$ cat config.mk
export PLATFORM = ihp-sg13g2
export DESIGN_NAME = wave_analyzer_flat
export DESIGN_NICKNAME = d
export VERILOG_FILES = /design/src/rtl/wave_analyzer_if.sv /design/src/rtl/wave_analyzer.sv /design/src/flat_wrapper.sv
export SDC_FILE = /design/constraint.sdc
export NUM_CORES = 1
export LEC_CHECK = 0
export ABC_CLOCK_PERIOD_IN_PS = 3900
export BUFFER_PORTS_ARGS = -buffer_cell sg13g2_buf_2
export CAP_MARGIN = 20
export CORE_MARGIN = 35
export CORE_UTILIZATION = 35
export CTS_CLUSTER_DIAMETER = 50
export DETAILED_ROUTE_END_ITERATION = 8
export PLACE_DENSITY = 0.61
export SYNTH_ARGS = -nofsm -noshare
export SYNTH_HDL_FRONTEND = slang
export SYNTH_SLANG_ARGS = --single-unit
$ cat constraint.sdc
create_clock -name i_clk -period 3.9 [get_ports i_clk]
set_input_delay 0.585 -clock i_clk [delete_from_list [all_inputs] [get_ports i_clk]]
set_output_delay 0.585 -clock i_clk [all_outputs]
set_load 0.005 [all_outputs]
$ cat src/rtl/wave_analyzer_if.sv
// Sample stream into the analyzer and period/amplitude results out of it.
interface wave_analyzer_if #(
  parameter int SAMPLE_WIDTH = 24,
  parameter int PERIOD_WIDTH = 20
);
  logic                           i_sample_valid;
  logic signed [SAMPLE_WIDTH-1:0] i_sample;
  logic [PERIOD_WIDTH-1:0]        o_period;
  logic signed [SAMPLE_WIDTH-1:0] o_max;
  logic signed [SAMPLE_WIDTH-1:0] o_min;
  logic [SAMPLE_WIDTH:0]          o_pp;
  logic                           o_result_valid;
  logic                           o_timeout;

  modport master (
    output i_sample_valid, i_sample,
    input  o_period, o_max, o_min, o_pp, o_result_valid, o_timeout
  );
  modport slave (
    input  i_sample_valid, i_sample,
    output o_period, o_max, o_min, o_pp, o_result_valid, o_timeout
  );
endinterface

$ cat src/rtl/wave_analyzer.sv
// Hysteresis zero-crossing period meter with per-window max/min/peak-to-peak.
module wave_analyzer #(
  parameter int                       SAMPLE_WIDTH = 24,
  parameter int                       PERIOD_WIDTH = 20,
  parameter logic [SAMPLE_WIDTH-1:0]  HYST         = SAMPLE_WIDTH'(4096),
  parameter int unsigned              TIMEOUT      = 2**20-1
) (
  input  logic           i_clk,
  input  logic           i_rst,
  wave_analyzer_if.slave bus
);
  localparam logic signed [SAMPLE_WIDTH-1:0] HYS_P = $signed(HYST);
  localparam logic signed [SAMPLE_WIDTH-1:0] HYS_N = -HYS_P;
  localparam logic [PERIOD_WIDTH-1:0]        TMO   = PERIOD_WIDTH'(TIMEOUT);

  typedef enum logic [1:0] {SEEK_LOW, SEEK_HIGH, RUN_HIGH, RUN_LOW} state_e;

  state_e                         state_q, state_d;
  logic [PERIOD_WIDTH-1:0]        cnt_q, cnt_d;
  logic signed [SAMPLE_WIDTH-1:0] max_q, max_d, min_q, min_d;
  logic [PERIOD_WIDTH-1:0]        per_q, per_d;
  logic signed [SAMPLE_WIDTH-1:0] omax_q, omax_d, omin_q, omin_d;
  logic [SAMPLE_WIDTH:0]          pp_q, pp_d;
  logic                           rv_q, rv_d, to_q, to_d;

  logic signed [SAMPLE_WIDTH-1:0] s, wmax, wmin;
  logic [SAMPLE_WIDTH:0]          pp_w;
  logic [PERIOD_WIDTH-1:0]        cnt_inc;
  logic                           vld, is_hi, is_lo, empty, first_rise, rise, tmo;

  always_comb begin
    state_d = state_q;
    cnt_d   = cnt_q;
    max_d   = max_q;
    min_d   = min_q;
    per_d   = per_q;
    omax_d  = omax_q;
    omin_d  = omin_q;
    pp_d    = pp_q;
    rv_d    = 1'b0;
    to_d    = 1'b0;

    vld   = bus.i_sample_valid;
    s     = bus.i_sample;
    is_hi = s >= HYS_P;
    is_lo = s <= HYS_N;
    // In the seek states cnt is the window's sample count, so zero means no samples yet.
    empty = ((state_q == SEEK_LOW) || (state_q == SEEK_HIGH)) && (cnt_q == '0);
    wmax  = (empty || (s > max_q)) ? s : max_q;
    wmin  = (empty || (s < min_q)) ? s : min_q;
    pp_w  = {wmax[SAMPLE_WIDTH-1], wmax} - {wmin[SAMPLE_WIDTH-1], wmin};
    cnt_inc = cnt_q + PERIOD_WIDTH'(1);

    first_rise = vld && (state_q == SEEK_HIGH) && is_hi;
    rise       = vld && (state_q == RUN_LOW) && is_hi;
    tmo        = vld && !first_rise && !rise && (cnt_inc == TMO);

    if (first_rise || rise) begin
      if (rise) begin
        per_d  = cnt_inc;
        omax_d = wmax;
        omin_d = wmin;
        pp_d   = pp_w;
        rv_d   = 1'b1;
      end
      state_d = RUN_HIGH;
      cnt_d   = '0;
      max_d   = s;
      min_d   = s;
    end else if (tmo) begin
      per_d   = '0;
      omax_d  = wmax;
      omin_d  = wmin;
      pp_d    = pp_w;
      rv_d    = 1'b1;
      to_d    = 1'b1;
      state_d = SEEK_LOW;
      cnt_d   = '0;
    end else if (vld) begin
      cnt_d = cnt_inc;
      max_d = wmax;
      min_d = wmin;
      if (is_lo && (state_q == SEEK_LOW))      state_d = SEEK_HIGH;
      else if (is_lo && (state_q == RUN_HIGH)) state_d = RUN_LOW;
    end
  end

  always_ff @(posedge i_clk) begin
    if (i_rst) begin
      state_q <= SEEK_LOW;
      cnt_q   <= '0;
      max_q   <= '0;
      min_q   <= '0;
      per_q   <= '0;
      omax_q  <= '0;
      omin_q  <= '0;
      pp_q    <= '0;
      rv_q    <= 1'b0;
      to_q    <= 1'b0;
    end else begin
      state_q <= state_d;
      cnt_q   <= cnt_d;
      max_q   <= max_d;
      min_q   <= min_d;
      per_q   <= per_d;
      omax_q  <= omax_d;
      omin_q  <= omin_d;
      pp_q    <= pp_d;
      rv_q    <= rv_d;
      to_q    <= to_d;
    end
  end

  assign bus.o_period       = per_q;
  assign bus.o_max          = omax_q;
  assign bus.o_min          = omin_q;
  assign bus.o_pp           = pp_q;
  assign bus.o_result_valid = rv_q;
  assign bus.o_timeout      = to_q;
endmodule

$ cat src/flat_wrapper.sv
// flat-port wrapper written by rule: the top's interface ports become plain ports
module wave_analyzer_flat 
#(
  parameter int                       SAMPLE_WIDTH = 24,
  parameter int                       PERIOD_WIDTH = 20,
  parameter logic [SAMPLE_WIDTH-1:0]  HYST         = SAMPLE_WIDTH'(4096),
  parameter int unsigned              TIMEOUT      = 2**20-1
)
  (i_clk, i_rst, bus_i_sample_valid, bus_i_sample, bus_o_period, bus_o_max, bus_o_min, bus_o_pp, bus_o_result_valid, bus_o_timeout);
  wave_analyzer_if #(.SAMPLE_WIDTH(SAMPLE_WIDTH), .PERIOD_WIDTH(PERIOD_WIDTH)) bus_i ();
  input  logic i_clk;
  input  logic i_rst;
  input wire logic [$bits(bus_i.i_sample_valid)-1:0] bus_i_sample_valid;
  input wire logic [$bits(bus_i.i_sample)-1:0] bus_i_sample;
  output wire logic [$bits(bus_i.o_period)-1:0] bus_o_period;
  output wire logic [$bits(bus_i.o_max)-1:0] bus_o_max;
  output wire logic [$bits(bus_i.o_min)-1:0] bus_o_min;
  output wire logic [$bits(bus_i.o_pp)-1:0] bus_o_pp;
  output wire logic [$bits(bus_i.o_result_valid)-1:0] bus_o_result_valid;
  output wire logic [$bits(bus_i.o_timeout)-1:0] bus_o_timeout;
  assign bus_i.i_sample_valid = bus_i_sample_valid;
  assign bus_i.i_sample = bus_i_sample;
  assign bus_o_period = bus_i.o_period;
  assign bus_o_max = bus_i.o_max;
  assign bus_o_min = bus_i.o_min;
  assign bus_o_pp = bus_i.o_pp;
  assign bus_o_result_valid = bus_i.o_result_valid;
  assign bus_o_timeout = bus_i.o_timeout;
  wave_analyzer #(.SAMPLE_WIDTH(SAMPLE_WIDTH), .PERIOD_WIDTH(PERIOD_WIDTH), .HYST(HYST), .TIMEOUT(TIMEOUT)) u_core (.i_clk(i_clk), .i_rst(i_rst), .bus(bus_i));
endmodule
==> results of run 1 <==
-- flip-flops by register name, summed over array words and instances (netlist names), 2 cells and up --
register / cells
u_core.bus.o_max: 24
u_core.bus.o_period: 20
u_core.bus.o_min: 24
u_core.min_q: 24
u_core.cnt_q: 20
u_core.max_q: 24
u_core.state_q: 2
u_core.bus.o_pp: 24
-- cell families (layout without fill, tap and decap cells) --
| family | Yosys count | in the layout | share of synthesized area, % |
|---|---|---|---|
| AOI/OAI and AO/OA | 264 | 264 | 13.2 |
| other | 2 | 165 | 0.0726 |
| xor gates and xnor gates | 80 | 80 | 5.80 |
| muxes | 27 | 27 | 2.45 |
| and+or+nand+nor | 704 | 704 | 30.0 |
| DFF | 164 | 164 | 40.2 |
| buffers and inverters | 206 | 408 | 8.31 |
-- through the flow --
stage | worst slack (ps) | util, % | instance area [sq um]
floorplan | 299 | - | 21200
global placement | 43.8 | 39.7 | 22200
detailed placement | -64.0 | 39.7 | 22200
CTS | 3.82 | 42.4 | 23800
global route | 10.1 | 42.6 | 23900
finish | 292 | 42.6 | 23900
-- final timing paths --
check                                             from                                    to  slack, ps  cells past startpoint
setup / recovery         u_core.cnt_q[11]$_SDFFE_PP0P_      u_core.bus.o_pp[17]$_SDFFE_PP0P_        290                     23
hold / removal    u_core.bus.o_period[18]$_SDFFE_PP0P_  u_core.bus.o_period[18]$_SDFFE_PP0P_        290                      2
setup reg to reg         u_core.cnt_q[11]$_SDFFE_PP0P_      u_core.bus.o_pp[17]$_SDFFE_PP0P_        290                     23
hold reg to reg   u_core.bus.o_period[18]$_SDFFE_PP0P_  u_core.bus.o_period[18]$_SDFFE_PP0P_        290                      2
-- cells in the final DEF, fill, tap and decap left out, types with 4 or more instances in the layout --
master	count
nand2_1	187
nor2_1	181
tiehi	164
dfrbpq_1	162
buf_1	157
buf_2	129
a21oi_1	118
o21ai_1	77
nor3_1	76
nand2b_1	65
inv_1	63
nand3_1	53
xnor2_1	40
xor2_1	40
buf_8	35
nor2b_1	33
a221oi_1	28
mux2_1	27
a22oi_1	27
nand4_1	24
nor4_1	16
buf_16	16
and2_1	14
a21o_1	12
or2_1	11
and3_1	9
or4_1	9
nand3b_1	7
buf_4	7
or3_1	6
and4_1	4
nor4_2	4
-- worst max-delay path, cell delays in order, from the launching register on --
cell	delay (ps)
dfrbpq_1	230
nor4_1	200
nand4_1	150
or4_2	300
buf_4	110
buf_1	70
a221oi_1	180
buf_2	160
buf_2	130
mux2_1	150
buf_1	140
a21oi_1	90
nand2_1	70
nand4_1	120
o21ai_1	190
a221oi_1	140
or4_1	280
buf_1	100
a21oi_1	70
nor3_1	50
a21oi_1	120
mux2_1	190
nor4_1	150
a21o_1	100
-- final cells by class --
| type | instances | area (sq um) |
|---|---|---|
| clock buffers | 49 | 1500 |
| repair buffers | 295 | 2460 |
| flip-flops and latches | 164 | 8040 |
| multi-input cells | 1075 | 10300 |
| tie cells | 165 | 1200 |
| clock inverters | 4 | 21.8 |
| fillers | 3606 | 32200 |
| inverters | 60 | 328 |
-- per-layer routing --
layer	track usage [%]	vias to the layer above	wire length [um]
Metal2	15.2	4903	24200
Metal1	-	5539	-
Metal4	0.0980	6	1200
Metal3	12.3	229	25000
Metal5	0	-	23
-- power by group through the flow --
stage | Clock [mW] | Sequential (mW) | Combinational, mW
finish | 1.82 | 2.37 | 0.711
global route | 1.91 | 2.37 | 0.792
CTS | 1.84 | 2.36 | 0.694
detailed placement | 0 | 2.38 | 0.691
global placement | 0 | 2.38 | 0.682
floorplan | 0 | 2.36 | 0.553
-- repair_timing --
action                     CTS  global route
hold buffers                 0             0
setup endpoints to repair    0           102
setup buffers                0             8
resized for setup            0             6
==> impl_metrics.yaml, run 1 <==
grt:
  antenna_found_initial: 0
  grt_max_degree: 17
  grt_pass1_vias: 11000
  grt_pass1_wl_mm: 76.0
  grt_util_all_layers_pct: 6.84
  grt-ovfl-total: 0
clock_tree:
  cts_buffers: 49
  h-tree-depth: 5
  cts_tree: "built"
  clock_latency_ps: 380
  cts.reportedPaths.clkPinSlew_ps: 30
  cts_root_buf: "buf_8"
  cts.sinks: 164
  cts_buffer_depth: 3
synth:
  synth_top_cells_by_area: "dfrbpq_1 40%, nand2_1 6.8%, nor2_1 6.6%"
  synth.avg_cell_area_sq_um: 13.8
  yosys_register_bits: 164
  yosysTopAreaCellShare_pct: 40.2
  ys_warn_count: 1
  post-synth-top-count-cell: "nand2_1"
  synthDistinctLibCells: 38
  synth_cells: 1447
  yosysSeqAreaShare_pct: 40.2
  syn_area_sq_um: 20000
  synthTopCellsByCount: "187 x nand2_1, 181 x nor2_1, 164 x dfrbpq_1"
  yosysTopAreaCell: "dfrbpq_1"
  synth_flop_cell: "dfrbpq_1"
sta:
  rsz0062_at_grt: "false"
  drv_fanout: 1
  period_needed_ps: 3610
  fin_tns_setup_ps: 0
  fin_worst_skew_ps: 12.0
  setup_viol: 0
  fmax_mhz: 277
  max_slew_margin_pct: 78.9
  whs_ps: 295
  slew_violations: 0
  fin_crit_sh_pct: 92.5
  finalHoldViolCount: 0
  timing_worst_slew_pin_value_ps: 529
route:
  initialDrtViolationCount: 619
  ant_nets: 0
  dr.pass1.iters: 5
  drt-total-wl_mm: 50.4
  drc: 0
  post_drt_wl_per_cell_um: 27.8
  vias: 10700
  vias_per_cell: 5.89
power:
  power-per-cell-area_nw_per_um2: 205
  power_frac_comb_pct: 14.5
  p_int_mw: 3.83
  power_mw: 4.89
  switching_power_mw: 1.06
  clkPwrFrac_pct: 37.1
  pwr-share-seq_pct: 48.4
  vdd_ir_drop_max_mv: 4.21
  swShare_pct: 21.6
  leakage_nw: 2100
status:
  status: "complete, but fails checks"
  failed_checks: "fanout limit"
placed_design:
  dp_hpwl_mm: 41.0
  port_buffers: 120
  gp_congestion: 0.516
  dp.cells: 1751
floorplan:
  core_sq_um: 56000
  die_x_um: 309
  dieArea_sq_um: 95500
  start_util_pct: 35.7
  num_io_pins: 122
  num_rows: 62
  die_y_um: 309
  taps: 0
hold_path:
  worstHoldPathType: "reg2reg"
worst_setup_path:
  critPathKind: "reg2reg"
  crit_arrival_ps: 3870
  startpoint_type: "register"
  path_max_fanout: 7
  critPathCaptureType: "register"
  critPathRequiredTime_ps: 4160
cells_and_area:
  nNetsFinal: 1837
  area_delta_synth_final_pct: 19.3
  instances_no_fill: 1812
  drive_gt1_share_pct: 11.1
  diodes: 0
flow_run:
  cap_violations: 0
Note: power is estimated with default switching activity, not from simulation.
==> run 2: changes to the inputs <==
--- a/config.mk
+++ b/config.mk
@@ -10,8 +10,10 @@
 export CAP_MARGIN = 20
 export CORE_MARGIN = 35
 export CORE_UTILIZATION = 35
+export CTS_BUF_LIST = sg13g2_buf_4 sg13g2_buf_8
 export CTS_CLUSTER_DIAMETER = 50
 export DETAILED_ROUTE_END_ITERATION = 8
+export GPL_TIMING_DRIVEN = 0
 export PLACE_DENSITY = 0.61
 export SYNTH_ARGS = -nofsm -noshare
 export SYNTH_HDL_FRONTEND = slang
==> run 2 against run 1 <==
Against the previous run: the run still ends with fanout limit unresolved; flip-flop and latch count unchanged; setup slack worse by 190 ps; hold slack worse by 11 ps; core utilization up 1.5 points.
==> impl_metrics.yaml, run 2 (synthesis results as in run 1) <==
status:
  status: "complete, but fails checks"
  failed_checks: "fanout limit"
cells_and_area:
  drive_gt1_share_pct: 15.4
  nNetsFinal: 1926
  design_area_sq_um: 24700
  seqCellArea_sq_um: 8040
  diodes: 0
  final_common_cell: "nand2_1"
  multi_input_area_sq_um: 10400
  utilization_pct: 44.1
  final.fill_count: 3520
  layout_common_cells: "186 x nand2_1, 179 x nor2_1, 175 x buf_1, 168 x buf_2, 164 x tiehi"
  instances_no_fill: 1901
  area_delta_synth_final_pct: 23.6
sta:
  setup_ws_ps: 103
  fin_tns_setup_ps: 0
  finalHoldViolCount: 0
  period_needed_ps: 3800
  setup_viol: 0
  slew_violations: 0
  fin_crit_sh_pct: 97.3
  timing_worst_slew_pin_value_ps: 381
  whs_ps: 284
  max_slew_margin_pct: 84.8
  fin_worst_skew_ps: 11.9
  drv_fanout: 1
  fmax_mhz: 263
placed_design:
  dp_hpwl_mm: 46.2
  dp_slack_ps: -1080
  placed_area_sq_um: 22800
  port_buffers: 103
  dp.cells: 1805
  gp_congestion: 0.513
floorplan:
  num_rows: 62
  die_y_um: 309
  start_util_pct: 35.7
  core_sq_um: 56000
  dieArea_sq_um: 95500
  num_io_pins: 122
  taps: 0
  die_x_um: 309
grt:
  grt_pass1_wl_mm: 82.2
  grt-ovfl-total: 0
  antenna_found_initial: 0
  grt_util_all_layers_pct: 7.60
  grt_max_degree: 17
  grt_pass1_vias: 11300
hold_path:
  worstHoldPathType: "reg2reg"
  whs_endpoint: "u_core.bus.o_pp[22]$_SDFFE_PP0P_"
  hold_depth: 2
  min_from: "u_core.bus.o_pp[22]$_SDFFE_PP0P_"
route:
  vias: 11300
  vias_per_cell: 5.97
  dr.pass1.iters: 4
  drt-total-wl_mm: 56.5
  initialDrtViolationCount: 578
  drc: 0
  ant_nets: 0
  post_drt_wl_per_cell_um: 29.7
clock_tree:
  cts_buffers: 49
  cts.sinks: 164
  cts_buffer_depth: 3
  clock_latency_ps: 320
  cts_tree: "built"
  h-tree-depth: 5
  cts_root_buf: "buf_8"
  cts.reportedPaths.clkPinSlew_ps: 30
worst_setup_path:
  r2r_cells: 23
  rr_endpoint: "u_core.bus.o_pp[21]$_SDFFE_PP0P_"
  critPathMaxStageDelay_ps: 250
  critPathRequiredTime_ps: 4090
  r2r-start: "u_core.min_q[20]$_SDFFE_PP0P_"
  startpoint_type: "input pin"
  critPathSlowestCell: "or4_1"
  critPathCaptureType: "register"
  crit_arrival_ps: 3990
  critPathKind: "in2reg"
  path_max_fanout: 8
  ff2ff_setup_slack_ps: 210
power:
  power-per-cell-area_nw_per_um2: 188
  power_mw: 4.66
  leakage_nw: 2060
  vdd_ir_drop_max_mv: 3.22
flow_run:
  cap_violations: 0
run 2: final cells by class:
class | instances | area share (%)
Buffer | 142 | 5.42
Clock buffer | 49 | 4.68
Clock inverter | 4 | 0.0881
Inverter | 60 | 1.35
Multi-Input combinational cell | 1075 | 42.1
Sequential cell | 164 | 32.5
Tie cell | 165 | 4.84
Timing Repair Buffer | 242 | 8.98
run 2: metal layers:
layer	routed length, um	vias to the layer above	global-route usage [%]
Metal5	24	-	0
Metal4	2440	2	0.214
Metal3	26600	332	12.9
Metal2	27500	5282	17.8
Metal1	-	5731	-
run 2: worst max-delay path: cells and delay by family:
family / cells / cell delay, ps
AOI/OAI and AO/OA: 11 / 1060
buffers and inverters: 11 / 1080
and+or+nand+nor: 7 / 1240
run 2: worst max path at each step:
stage / depth (start not counted) / slack [ps] / to / startpoint
after floorplan: 24 / 300 / u_core.bus.o_pp[22]$_SDFFE_PP0P_ / bus_i_sample[10]
after global placement: 23 / -330 / u_core.bus.o_pp[17]$_SDFFE_PP0P_ / bus_i_sample[20]
after detailed placement: 27 / -1080 / u_core.bus.o_pp[23]$_SDFFE_PP0P_ / bus_i_sample[8]
after CTS: 27 / -10 / u_core.bus.o_pp[23]$_SDFFE_PP0P_ / bus_i_sample[9]
after global routing: 29 / -40 / u_core.bus.o_pp[23]$_SDFFE_PP0P_ / bus_i_sample[9]
final: 29 / 100 / u_core.bus.o_pp[22]$_SDFFE_PP0P_ / bus_i_sample[20]
run 2: what timing repair did:
action                     4_1_cts  5_1_grt
setup endpoints to repair       88       97
resized for setup               33       73
hold buffers                     0        0
pin swaps                       13       29
setup buffers                   29       20
run 2: where the power goes:
part / switching (mW) / total (mW) / internal [mW]
registers: 0.0246 / 2.35 / 2.33
clock network: 0.537 / 1.46 / 0.923
logic: 0.486 / 0.842 / 0.356
total: 1.05 / 4.66 / 3.61
==> run 3: changes to the inputs <==
--- a/config.mk
+++ b/config.mk
@@ -9,12 +9,12 @@
 export BUFFER_PORTS_ARGS = -buffer_cell sg13g2_buf_2
 export CAP_MARGIN = 20
 export CORE_MARGIN = 35
-export CORE_UTILIZATION = 35
+export CORE_UTILIZATION = 30
 export CTS_BUF_LIST = sg13g2_buf_4 sg13g2_buf_8
 export CTS_CLUSTER_DIAMETER = 50
 export DETAILED_ROUTE_END_ITERATION = 8
 export GPL_TIMING_DRIVEN = 0
-export PLACE_DENSITY = 0.61
+export PLACE_DENSITY = 0.55
 export SYNTH_ARGS = -nofsm -noshare
 export SYNTH_HDL_FRONTEND = slang
 export SYNTH_SLANG_ARGS = --single-unit
==> run 3 against run 2 <==
Against the previous run: hold slack improved by 2.0 ps; final cell count decreased by 0.26%; clock power about the same; critical path depth decreased by 2; the run still ends with fanout limit unresolved; flip-flop and latch count unchanged; first-iteration DRC count increased by 22%; power increased by 0.22%; core utilization decreased by 6.3 points.
==> impl_metrics.yaml, run 3 (synthesis results as in run 1) <==
grt:
  grt-ovfl-total: 0
  grt_util_all_layers_pct: 6.97
  use_metal3_pct: 11.7
  grt_pass1_vias: 11300
  grt_use_metal2_pct: 16.5
  grt.busiest_layer: "Metal2"
  grt_max_degree: 17
  antenna_found_initial: 0
  use_metal4_pct: 0.168
  grt_pass1_wl_mm: 84.8
worst_setup_path:
  r2r-start: "u_core.cnt_q[11]$_SDFFE_PP0P_"
  critPathRequiredTime_ps: 4090
  startpoint: "bus_i_sample[14]"
  path_max_fanout: 8
  ff2ff_setup_slack_ps: 200
  critPathKind: "in2reg"
  crit_arrival_ps: 4000
  rr_endpoint: "u_core.bus.o_pp[23]$_SDFFE_PP0P_"
  startpoint_type: "input pin"
  critPathCaptureType: "register"
  r2r_cells: 27
status:
  status: "complete, but fails checks"
  failed_checks: "fanout limit"
clock_tree:
  cts_buffers: 49
  cts_buffer_depth: 3
  cts_tree: "built"
  cts_root_buf: "buf_8"
  cts.reportedPaths.clkPinSlew_ps: 30
  clock_latency_ps: 320
  cts.sinks: 164
  hold_buffers: 0
  h-tree-depth: 5
floorplan:
  num_rows: 67
  core_sq_um: 65300
  dieArea_sq_um: 108000
  num_io_pins: 122
  die_x_um: 328
  taps: 0
  start_util_pct: 30.6
  die_y_um: 328
sta:
  fmax_mhz: 263
  fin_tns_setup_ps: 0
  drv_fanout: 1
  fin_crit_sh_pct: 97.6
  slew_violations: 0
  setup_viol: 0
  timing_worst_slew_pin_value_ps: 386
  period_needed_ps: 3810
  fin_worst_skew_ps: 8.78
  whs_ps: 286
  rsz0062_at_grt: "true"
  max_slew_margin_pct: 84.6
  finalHoldViolCount: 0
power:
  clkPwrFrac_pct: 31.5
  swShare_pct: 22.7
  power_frac_comb_pct: 18.1
  vdd_ir_drop_max_mv: 2.53
  p_int_mw: 3.61
  switching_power_mw: 1.06
  leakage_nw: 2620
  power_mw: 4.67
  power-per-cell-area_nw_per_um2: 189
  pwr-share-seq_pct: 50.4
route:
  vias_per_cell: 5.96
  dr.pass1.iters: 4
  vias: 11300
  post_drt_wl_per_cell_um: 31.0
  drc: 0
  initialDrtViolationCount: 707
  drt-total-wl_mm: 58.8
  ant_nets: 0
placed_design:
  gp_congestion: 0.500
  port_buffers: 103
  dp_hpwl_mm: 48.1
  placed_area_sq_um: 22800
cells_and_area:
  final_common_cell: "nand2_1"
  design_area_sq_um: 24700
  nNetsFinal: 1921
  layout_common_cells: "186 x nand2_1, 179 x nor2_1, 171 x buf_1, 168 x buf_2, 164 x tiehi"
  diodes: 0
  drive_gt1_share_pct: 15.6
  area_delta_synth_final_pct: 23.4
hold_path:
  hold_depth: 2
  min_from: "u_core.state_q[0]$_SDFFE_PP0P_"
  whs_endpoint: "u_core.state_q[0]$_SDFFE_PP0P_"
  worstHoldPathType: "reg2reg"
flow_run:
  cap_violations: 0
## run 3: cell types whose count changed in the layout (fill, tap and decap cells not counted)
cell      previous run  this run
a21oi_2              3         6
nor4_2               8         7
buf_1              175       171
nor4_1              12        13
and3_1               9         8
nand2b_2             4         5
nor3_2               2         3
buf_4               27        26
inv_1               60        61
nand2b_1            62        61
nor3_1              75        74
a21oi_1            117       114
and3_2               0         1
inv_2                4         3
## run 3: final cells by class
class                      instances  area [sq um]
fill                            4382         40600
multi-input combinational       1075         10400
sequential                       164          8040
timing repair buffer             239          2180
buffer                           140          1330
tie                              165          1200
clock buffer                      49          1160
inverter                          60           332
clock inverter                     4          21.8
## run 3: worst max-delay path, stage by stage
cell	delay (ps)
buf_2	70
buf_2	120
nand2b_2	130
nand4_1	200
nor4_2	170
a221oi_1	160
nor4_2	190
nor2_2	100
buf_8	110
buf_16	80
buf_4	100
mux2_2	210
a22oi_1	110
o21ai_1	60
a221oi_1	170
buf_1	130
o21ai_1	70
buf_4	90
a221oi_1	160
or4_1	150
buf_8	80
a22oi_1	60
nand2b_2	120
a21oi_2	130
a221oi_1	130
nor4_1	200
nand2b_1	110
## run 3: per-stage QoR
step	std cells	utilization, %	setup slack, ps
after detailed placement	1805	34.9	-1120
after global placement	1713	33.9	-342
final	1896	37.8	94.1
after CTS	1876	37.1	-28.6
after global routing	1896	37.8	-13.0
after floorplan	1610	-	299
## run 3: worst max-delay path by stage
stage	endpoint	slack, ps	cells past startpoint
final	u_core.bus.o_pp[23]$_SDFFE_PP0P_	90	27
after global routing	u_core.bus.o_pp[22]$_SDFFE_PP0P_	-10	28
after CTS	u_core.bus.o_pp[23]$_SDFFE_PP0P_	-30	29
after detailed placement	u_core.bus.o_pp[23]$_SDFFE_PP0P_	-1120	27
after global placement	u_core.bus.o_pp[17]$_SDFFE_PP0P_	-340	23
after floorplan	u_core.bus.o_pp[22]$_SDFFE_PP0P_	300	24
## run 3: power by group through the flow
stage	registers, mW	logic, mW	clock network (mW)
global placement	2.37	0.721	0
detailed placement	2.37	0.761	0
global route	2.36	0.923	1.56
floorplan	2.36	0.553	0
finish	2.35	0.843	1.47
CTS	2.35	0.787	1.49
## run 3: repair_timing
item / in CTS / in global routing
endpoints found under the setup margin: 92 / 94
pin swaps: 19 / 37
endpoints found under the hold margin: 0 / 0
setup buffers: 19 / 25
resized for setup: 45 / 69
## run 3: metal layers
layer,wire length (um),share of wire [%]
Metal2,29100,49
Metal3,27000,46
Metal4,2570,4.4
Metal5,108,0.18
